### src/rtl/crypto_ctrl_unit.sv
// Control sequencer for a byte cipher: key loading, mode selection, receive with
// bounded re-reads and drop, and transmit enqueue.
module crypto_ctrl_unit #(
   parameter int KEY_WAIT  = 3,
   parameter int MAX_RETRY = 4
) (
   input  logic       clk,
   input  logic       n_reset,
   input  logic       key_in,
   input  logic       enc_pulse,
   input  logic       dec_pulse,
   input  logic       rx_empty,
   input  logic       rx_full,
   input  logic       tx_empty,
   input  logic       tx_full,
   input  logic       framing_error,
   input  logic       data_done,
   input  logic       accepted,
   input  logic       clr_err,
   output logic       key_read,
   output logic       read_fifo,
   output logic       rcv_deq,
   output logic       fix_error,
   output logic       trans_enq,
   output logic       is_encrypt,
   output logic       is_decrypt,
   output logic       retry_err,
   output logic [5:0] status_bits
);

   typedef enum logic [3:0] {
      S_IDLE, S_GET_KEY, S_KEY_WAIT, S_ENC, S_DEC,
      S_GET_DATA, S_FIX_RX, S_DID_READ, S_ENQ_TX, S_DROP
   } state_t;

   localparam logic [7:0] WAIT_LOAD = 8'(KEY_WAIT - 1);
   localparam logic [3:0] RETRY_MAX = 4'(MAX_RETRY);

   state_t     state, nxt;
   logic [7:0] wait_cnt;
   logic [3:0] retry_cnt;
   logic       key_done, mode_enc, mode_dec, err_sticky;
   logic       drop_deq;

   always_comb begin
      nxt = state;
      case (state)
         S_IDLE: begin
            if (data_done && !tx_full)                      nxt = S_ENQ_TX;
            else if (!rx_empty && !framing_error && key_done) nxt = S_GET_DATA;
            else if (enc_pulse)                             nxt = S_ENC;
            else if (dec_pulse)                             nxt = S_DEC;
            else if (key_in)                                nxt = S_GET_KEY;
         end
         S_GET_KEY:  nxt = S_KEY_WAIT;
         S_KEY_WAIT: if (wait_cnt == 8'd0) nxt = S_IDLE;
         S_GET_DATA: nxt = framing_error ? S_FIX_RX : S_DID_READ;
         S_DID_READ: begin
            if (accepted)                    nxt = S_IDLE;
            else if (retry_cnt < RETRY_MAX)  nxt = S_GET_DATA;
            else                             nxt = S_DROP;
         end
         default:    nxt = S_IDLE;
      endcase
   end

   // Strobes are registered from the next state, so each is high exactly while
   // the FSM sits in its state.
   always_ff @(posedge clk or negedge n_reset) begin
      if (!n_reset) begin
         state      <= S_IDLE;
         wait_cnt   <= '0;
         retry_cnt  <= '0;
         key_done   <= 1'b0;
         mode_enc   <= 1'b0;
         mode_dec   <= 1'b0;
         err_sticky <= 1'b0;
         key_read   <= 1'b0;
         read_fifo  <= 1'b0;
         fix_error  <= 1'b0;
         trans_enq  <= 1'b0;
         is_encrypt <= 1'b0;
         is_decrypt <= 1'b0;
         retry_err  <= 1'b0;
         drop_deq   <= 1'b0;
      end else begin
         state      <= nxt;
         key_read   <= (nxt == S_GET_KEY);
         read_fifo  <= (nxt == S_GET_DATA);
         fix_error  <= (nxt == S_FIX_RX);
         trans_enq  <= (nxt == S_ENQ_TX);
         is_encrypt <= (nxt == S_ENC);
         is_decrypt <= (nxt == S_DEC);
         retry_err  <= (nxt == S_DROP);
         drop_deq   <= (nxt == S_DROP);
         case (state)
            S_IDLE:     if (nxt == S_GET_DATA) retry_cnt <= '0;
            S_GET_KEY: begin
               key_done <= 1'b0;
               wait_cnt <= WAIT_LOAD;
            end
            S_KEY_WAIT: begin
               if (wait_cnt == 8'd0) key_done <= 1'b1;
               else                  wait_cnt <= wait_cnt - 8'd1;
            end
            S_ENC: begin
               mode_enc <= 1'b1;
               mode_dec <= 1'b0;
            end
            S_DEC: begin
               mode_enc <= 1'b0;
               mode_dec <= 1'b1;
            end
            S_FIX_RX:   retry_cnt <= '0;
            S_DID_READ: begin
               if (accepted)                   retry_cnt <= '0;
               else if (retry_cnt < RETRY_MAX) retry_cnt <= retry_cnt + 4'd1;
            end
            default: ;
         endcase
         // A drop outranks a simultaneous clear so the error is never lost.
         if (state == S_DROP) err_sticky <= 1'b1;
         else if (clr_err)    err_sticky <= 1'b0;
      end
   end

   assign rcv_deq     = drop_deq | ((state == S_DID_READ) && accepted);
   assign status_bits = {err_sticky, key_done, mode_enc, mode_dec, !tx_empty, rx_full};

endmodule

### config.mk
export PLATFORM = ihp-sg13g2
export DESIGN_NAME = crypto_ctrl_unit
export DESIGN_NICKNAME = d
export VERILOG_FILES = /design/src/rtl/crypto_ctrl_unit.sv
export SDC_FILE = /design/constraint.sdc
export NUM_CORES = 1
export LEC_CHECK = 0
export ABC_AREA = 1
export BUFFER_PORTS_ARGS = -buffer_cell sg13g2_buf_2
export CORE_MARGIN = 20
export CORE_UTILIZATION = 50
export DETAILED_ROUTE_END_ITERATION = 12
export GPL_TIMING_DRIVEN = 0
export HOLD_SLACK_MARGIN = 0.05
export PLACE_DENSITY_LB_ADDON = 0.12
export SLEW_MARGIN = 20
export SYNTH_ARGS = -nofsm -noshare
export SYNTH_HDL_FRONTEND = slang
export SYNTH_SLANG_ARGS = --single-unit
### constraint.sdc
create_clock -name clk -period 3.02 [get_ports clk]
set_input_delay 0.151 -clock clk [delete_from_list [all_inputs] [get_ports clk]]
set_output_delay 0.151 -clock clk [all_outputs]
set_load 0.005 [all_outputs]
# --- After elaboration in Yosys (flattened, before gate mapping) ---
# Index checks and enable logic that the tools add are counted.
op_classes:
  n_mux: 22
  n_bitwise: 1
  eq_ne: 19
  n_addsub: 2
  reduce_logical: 17
  n_lt_le_gt_ge: 1
ops:
  columns: ["op", "count"]
  rows:
  - ["two-way mux 4 bit", 11]
  - ["== test 4 x 3 -> 1 bit (second input constant)", 7]
  - ["one-hot mux 4 bit (5 select lines)", 1]
  - ["one-hot mux 8 bit (2 select lines)", 1]
  - ["== test 4 x 2 -> 1 bit (second input constant)", 3]
  - ["== test 4 bit (second input constant)", 3]
  - ["one-hot mux 4 bit (3 select lines)", 1]
  - ["== test 4 x 1 -> 1 bit (second input constant)", 2]
  - ["logical NOT 8 bit", 1]
  - ["two-way mux 8 bit", 1]
  - ["subtractor 8 x 1 -> 8 bit (second input constant)", 1]
  - ["!= test 2 bit (second input constant)", 3]
  - ["one-hot mux 1 bit (2 select lines)", 3]
  - ["nonzero test 2 bit", 3]
  - ["adder 4 x 1 -> 4 bit (second input constant)", 1]
  - ["logical AND 1 bit", 4]
  - ["logical NOT 1 bit", 4]
  - ["logical NOT 4 bit", 1]
  - ["less-than comparator 4 x 3 -> 1 bit (second input constant)", 1]
  - ["two-way mux 1 bit", 4]
  - ["AND reduction 2 bit", 2]
  - ["!= test 3 bit (second input constant)", 1]
  - ["AND reduction 3 bit", 1]
  - ["nonzero test 3 bit", 1]
  - ["OR 1 bit", 1]
totals:
  reg_bits: 27
  out_inout_bits: 14
  wordCells: 76

# --- Logic depth before layout (Yosys ltp) ---
# Gate-level depths: netlist of the first run.
depth:
  ltp_word: 9
  ltp_mapped: 12

# --- Least setup slack after synthesis of the first run ---
# Ideal clock, no wire load.
synth_path:
  path_type: "register to register"
  start: "register wait_cnt[0]"
  end: "register retry_cnt[0]"
  arrival_time_ns: 1.051
  setup_ns: 0.119
  period_less_slack_ns: 1.171
  stages_incl_launch_ff: 11
  slack_ns: 1.849
  cell_sequence: "dfrbpq_1 -> nor2_2 -> nand2_2 -> nor3_2 -> nand3_1 -> a21oi_2 -> nand4_1 -> nand2_2 -> nand2_2 -> nand2_1 -> nand2_1"
synth_between:
  elab_chain_len: 6
synth_rtl:
  columns: ["item", "line_no", "text"]
  rows:
  - ["start: declaration", "40", "logic [7:0] wait_cnt;"]
  - ["start signal: assignment", "104", "else wait_cnt <= wait_cnt - 8'd1;"]
  - ["logical NOT 8 bit", "56", "S_KEY_WAIT: if (wait_cnt == 8'd0) nxt = S_IDLE;"]
  - ["two-way mux 4 bit", "56", null]
  - ["one-hot mux 4 bit (5 select lines)", "47", "case (state)"]
  - ["== test 4 x 3 -> 1 bit", "97", "S_IDLE: if (nxt == S_GET_DATA) retry_cnt <= '0;"]
  - ["!= test 2 bit (no source line)", null, null]
  - ["AND reduction 3 bit (no source line)", null, null]
  - ["end signal: assignment", "117", "else if (retry_cnt < RETRY_MAX) retry_cnt <= retry_cnt + 4'd1;"]
  - ["end: declaration", "41", "logic [3:0] retry_cnt;"]
# Every way passes these cells.
# A chain may end at the register's enable or synchronous reset.

# --- Final worst setup path of the first run ---
# Same ends and word-level chain as after synthesis.

==> reports/results.ini, run 1 <==
[sta]
drv_fanout = 0
setup_tns_ps = 0
grt_setup_unrepaired = no
finalMaxSlewViolations = 0
hold_violations = 0
slew_headroom = 0.8994
setup_violations = 0
post-route-period-util = 0.4621
worst_slew_pin_slew_ps = 252.3
skew_ps = 5.425
min_period_ps = 1395
max_freq_ghz = 0.7166

[critical_path]
path_max_fanout = 8
critical_path.most_common_cell = nand2_2
slowest_stage = dfrbpq_1
max_stage_delay_ps = 220
required_ps = 3120
critPathCaptureType = flip-flop
crit_path_cell_trace = nor2_2 -> nand2_2 -> nor3_2 -> nand3_1 -> a21oi_2 -> nand4_1 -> nand2_2 -> nand2_2 -> nand2_1 -> nand2_1
rr_startpoint = wait_cnt[0]
rrSetupSlack_ps = 1620
ff2ff_path_depth = 10
start_kind = flip-flop
crit_cells = 10
critPathLaunch = wait_cnt[0]
critical-path-top-delay-family = simple AND/OR/NAND/NOR gates
rr_endpoint = retry_cnt[0]
crit_buf_inv = 0
cp.arrival_ps = 1500
critical_path_class = flip-flop to flip-flop

[place]
dp_cells = 183
globalplace.congestion = 0.5297
placed_area_um2 = 2642
port_buffers = 25
dpl.hpwl_um = 3287

[outcome]
outcome = completed

[route]
drcViolationCount = 0
wl_per_cell_um = 21.35
first_iter_violations = 50
postRouteWirelength_um = 4035
vias_per_cell = 5.825
ant_nets = 0
drt_pre_antenna_iters = 4
vias = 1101

[logic_synthesis]
yosys.area.top_type_share = 0.5544
synth.area.mux_share = 0
ys_seq_elements = 27
ys_warn_count = 1
syn_nets = 167
yosys.area.top_type = dfrbpq_1
yosys.area_share.simple = 0.2646
synth_area_leaders = dfrbpq_1, nand2_1, inv_1
synth_cell_type_count = 26
synth_compound_area_frac = 0.09962
yosys-top-cells-count = dfrbpq_1, inv_1, nand2_1, nand3_1, o21ai_1
synth_cells = 154
synth_most_common_cell = dfrbpq_1
synth_flop_cell = dfrbpq_1
avgSynthCellArea_um2 = 15.49
synth_comb_area_leader = simple AND/OR/NAND/NOR gates
synth_xor_xnor_area_share = 0.006084
synth_area_um2 = 2386
ys_seq_area_frac = 0.5544

[grt]
gr-usage-all-layers = 0.04855
antenna_found_initial = 0
grt_pass1_wl_um = 6436
gr-total-overflow = 0
grt_pass1_vias = 1091
grt_max_degree = 9

[layout]
antennaDiodeCount = 0
largest_reg_flops = 8
area_growth_pct = 12.85
finalNetCount = 203
fin_area_um2 = 2693
multi_input_area_um2 = 883.6
drive_gt1_frac = 0.2116
regMostFlops = wait_cnt
fill_cells = 252
final_cells = 189
regArea_um2 = 1323
top_regs = wait_cnt x8, retry_cnt x4, state x4

[clock_tree]
cts_hold_buf = 0
postCtsSetupBuffers = 0
ctsResizeCount = 0
clockRootBuffer = buf_2
cts-htree-levels = 2
cts_tree = done
clock_sinks = 27
cts_buffers = 5
clk_pin_slew_ps = 70
clock_latency_ps = 210
cts.path.max_buffers = 2

[power_and_ir_drop]
p_per_area_nw_per_um2 = 400.2
p_int_w = 0.0007686
clock_power_share = 0.098
p_switching_w = 0.0003088
comb_power_share = 0.297
ir_worst_vdd_uv = 2211
swShare = 0.2866
leakage_nw = 116.6
p_seq_frac = 0.605

[floorplanning]
core-area_um2 = 4411
die_area_um2 = 11900
well_tap_count = 0
ios = 27
die_width_um = 109.1
start_util = 0.5409
chipHeight_um = 109.1
rows = 17

[flow_run]
maxCapViolations = 0

[min_path]
min_to = err_sticky
hold_depth = 2
min_from = clr_err
hp-class = primary input to flip-flop

-- area by class of cell --
cell class / instances / share of cell area
flip-flops and latches: 27 / 0.4912
multi-input cells: 96 / 0.3282
repair buffers: 29 / 0.09501
inverters: 26 / 0.05323
clock buffers: 5 / 0.01685
plain buffers: 5 / 0.01348
clock inverters: 1 / 0.002022
-- routing by layer --
metal   track usage  vias to the layer above  wire (µm)
Metal1            -                      590          -
Metal2       0.1324                      473       2199
Metal3      0.06990                       36       1648
Metal4            0                        2        177
Metal5            0                        -         10
-- cells in the final DEF (no fill, tap or decap), types with 2 or more instances in the layout --
cell	instances
a21o_1	4
a21oi_1	8
and2_1	4
buf_1	9
buf_2	30
dfrbpq_1	27
inv_1	26
nand2_1	23
nand2_2	3
nand3_1	14
nand4_1	3
nor2_1	7
nor2_2	2
nor2b_1	2
nor3_1	4
nor4_1	2
o21ai_1	11
-- power groups by stage --
| stage | combinational [W] | sequential [W] | clock [W] |
|---|---|---|---|
| 5_1_grt | 0.000363 | 0.000655 | 0.000122 |
| 6_report | 0.000320 | 0.000652 | 0.000106 |
| 2_1_floorplan | 0.000225 | 0.000654 | 0 |
| 4_1_cts | 0.000323 | 0.000651 | 0.000110 |
| 3_3_place_gp | 0.000308 | 0.000660 | 0 |
| 3_5_place_dp | 0.000319 | 0.000664 | 0 |
-- cell families after synthesis --
| family | after synthesis |
|---|---|
| DFF | 27 |
| buffers and inverters | 31 |
| and+or+nand+nor | 71 |
| AOI/OAI and AO/OA | 24 |
| xor gates and xnor gates | 1 |
-- how the worst max path moves through the flow --
stage,to,slack [ps]
after floorplan,retry_cnt[0],1850
after global placement,retry_cnt[1],1670
after detailed placement,retry_cnt[1],1620
after CTS,retry_cnt[0],1610
after global routing,retry_cnt[2],1470
final,retry_cnt[0],1620
-- metrics by stage --
stage / setup WS (ps) / total power, W / utilization / hold WS, ps
after detailed placement: 1618 / 0.0009834 / 0.5989 / 261.0
after CTS: 1607 / 0.001084 / 0.6104 / 76.85
after global placement: 1674 / 0.0009678 / 0.5923 / 262.4
final: 1625 / 0.001078 / 0.6104 / 82.15
after global routing: 1470 / 0.001141 / 0.6104 / 67.75
after floorplan: 1849 / 0.0008787 / - / 231.9
Power figures use the tool's default switching activity.
==> run 2: changes to the inputs <==
==> constraint.sdc (replaced) <==
create_clock -name clk -period 1.45 [get_ports clk]
set_input_delay 0.0725 -clock clk [delete_from_list [all_inputs] [get_ports clk]]
set_output_delay 0.0725 -clock clk [all_outputs]
set_load 0.005 [all_outputs]
==> reports/results.ini, run 2 (synthesis results as in run 1) <==
[power_and_ir_drop]
ir_worst_vdd_uv = 15540  ; +600%
p_switching_w = 0.0006618  ; +110%
p_per_area_nw_per_um2 = 830.5  ; +110%
p_int_w = 0.001630  ; +110%
total_power_w = 0.002292  ; +110%
swShare = 0.2888  ; +0.002185
leakage_nw = 113.4  ; -2.7%
comb_power_share = 0.310  ; +0.013
clock_power_share = 0.095  ; -0.003
p_seq_frac = 0.595  ; -0.010

[sta]
hold_violations = 0  ; unchanged
worst_slew_pin_slew_ps = 238.5  ; -13.81 ps
post-route-period-util = 0.9220  ; +0.4600
skew_ps = 6.052  ; +0.6267 ps
grt_setup_unrepaired = no
worst_slack_ps = 113.1  ; -1512 ps
max_freq_ghz = 0.7480  ; +4.4%
min_period_ps = 1337  ; -58.49 ps
finalMaxSlewViolations = 0  ; unchanged
setup_tns_ps = 0  ; unchanged
slew_headroom = 0.9049  ; +0.005506
drv_fanout = 0  ; unchanged
setup_violations = 0  ; unchanged

[floorplanning]
ios = 27  ; unchanged
die_width_um = 109.1  ; unchanged
well_tap_count = 0  ; unchanged
die_area_um2 = 11900  ; unchanged
rows = 17  ; unchanged
chipHeight_um = 109.1  ; unchanged
start_util = 0.5409  ; unchanged
core-area_um2 = 4411  ; unchanged

[grt]
gr-usage-all-layers = 0.04898  ; +0.0004289
grt_pass1_wl_um = 6501  ; +1.0%
grt_pass1_vias = 1098  ; +0.64%
grt_max_degree = 9  ; unchanged
gr-total-overflow = 0  ; unchanged
antenna_found_initial = 0  ; unchanged

[place]
dpl.hpwl_um = 3287  ; unchanged
globalplace.congestion = 0.5297  ; unchanged
port_buffers = 25  ; unchanged
pre_cts_slack_ps = 47.93  ; -1570 ps

[clock_tree]
clk_pin_slew_ps = 80  ; about the same
cts-htree-levels = 2  ; unchanged
cts_buffers = 5  ; unchanged
clock_sinks = 27  ; unchanged
cts.path.max_buffers = 2  ; unchanged
cts_tree = done
clockRootBuffer = buf_2
clock_latency_ps = 200  ; about the same

[layout]
fill_cells = 247  ; -2.0%
finalNetCount = 208  ; +2.5%
drive_gt1_frac = 0.2268  ; +0.01516
mostFrequentLayoutCells = buf_2, dfrbpq_1, inv_1
regMostFlops = wait_cnt
largest_reg_flops = 8  ; unchanged
final_util = 0.6257  ; +0.01522
top_regs = wait_cnt x8, retry_cnt x4, state x4
final_common_cell = buf_2
area_growth_pct = 15.67
antennaDiodeCount = 0  ; unchanged

[critical_path]
crit_path_cell_trace = nor2_2 -> nand2_2 -> nor3_2 -> nand3_1 -> a21oi_2 -> buf_1 -> inv_1 -> o21ai_1 -> inv_1 -> o21ai_1
start_kind = flip-flop
max_stage_delay_ps = 220  ; about the same
path_max_fanout = 5  ; -3
slowest_stage = dfrbpq_2
critPathCaptureType = flip-flop
ff2ff_path_depth = 10  ; unchanged
required_ps = 1520  ; -1600 ps
critical_path_class = flip-flop to flip-flop
crit_cells = 10  ; unchanged
cp.arrival_ps = 1410  ; -90 ps
crit_buf_inv = 3  ; +3
critical-path-top-delay-family = simple AND/OR/NAND/NOR gates

[route]
drcViolationCount = 0  ; unchanged
postRouteWirelength_um = 4151  ; +2.9%
vias_per_cell = 5.773  ; -0.90%
drt_pre_antenna_iters = 4  ; unchanged
ant_nets = 0  ; unchanged
dr_wl_metal3_um = 1675  ; +1.6%
metal4_wirelength_um = 184  ; +4.0%
wl_per_cell_um = 21.40  ; +0.22%
wl_metal2_um = 2291  ; +4.2%
first_iter_violations = 61  ; +22%
vias = 1120  ; +1.7%

[min_path]
hold_depth = 4  ; +2
hp-class = primary input to flip-flop

[outcome]
outcome = completed

[flow_run]
maxCapViolations = 0  ; unchanged

run 2: routing by layer:
| layer | part of all wire | track usage | vias to the layer above |
|---|---|---|---|
| Metal1 | - | - | 599 |
| Metal2 | 0.55 | 0.1340 | 481 |
| Metal3 | 0.40 | 0.07020 | 40 |
| Metal4 | 0.044 | 0 | 0 |
| Metal5 | 0 | 0 | - |
run 2: worst paths after layout:
| check | start | slack, ps | end |
|---|---|---|---|
| max in group asynchronous | n_reset | 860 | is_encrypt |
| min reg2reg | wait_cnt[7] | 280 | wait_cnt[7] |
| min | accepted | 130 | state[2] |
| max | wait_cnt[0] | 110 | wait_cnt[2] |
| min in group asynchronous | n_reset | 190 | wait_cnt[7] |
| max reg2reg | wait_cnt[0] | 110 | wait_cnt[2] |
run 2: final cells by class:
cell class | count | area [µm²] | area share
Buffer | 5 | 36.29 | 0.01315
Clock buffer | 5 | 45.36 | 0.01644
Clock inverter | 1 | 5.443 | 0.001972
Inverter | 26 | 145.2 | 0.05260
Multi-Input combinational cell | 96 | 901.8 | 0.3268
Sequential cell | 27 | 1325 | 0.4799
Timing Repair Buffer | 34 | 301.2 | 0.1091
run 2: timing repair:
item,in CTS,in global routing
hold buffers,1,0
endpoints found under the setup margin,0,4
setup buffers,0,4
resized for setup,0,4
endpoints found under the hold margin,1,0
run 2: worst reg2reg max path: stages, from the launching register on:
cell,delay [ps]
dfrbpq_2,220
nor2_2,80
nand2_2,70
nor3_2,110
nand3_1,180
a21oi_2,120
buf_1,130
inv_1,60
o21ai_1,60
inv_1,60
o21ai_1,110
run 2: power groups by stage:
| stage | Clock, W | Combinational, W | Sequential [W] |
|---|---|---|---|
| 2_1_floorplan | 0 | 0.000468 | 0.00136 |
| 3_3_place_gp | 0 | 0.000642 | 0.00137 |
| 3_5_place_dp | 0 | 0.000665 | 0.00138 |
| 4_1_cts | 0.000228 | 0.000675 | 0.00136 |
| 5_1_grt | 0.000254 | 0.000798 | 0.00137 |
| 6_report | 0.000219 | 0.000710 | 0.00136 |
run 2: through the flow:
stage | cell area [µm²] | hold slack (ps) | cells
5_1_grt | 2760 | 125.9 | 194
3_3_place_gp | 2613 | 218.2 | 179
4_1_cts | 2709 | 130.1 | 190
6_report | 2760 | 132.9 | 194
2_1_floorplan | 2386 | 153.4 | 154
3_5_place_dp | 2642 | 219.8 | 183
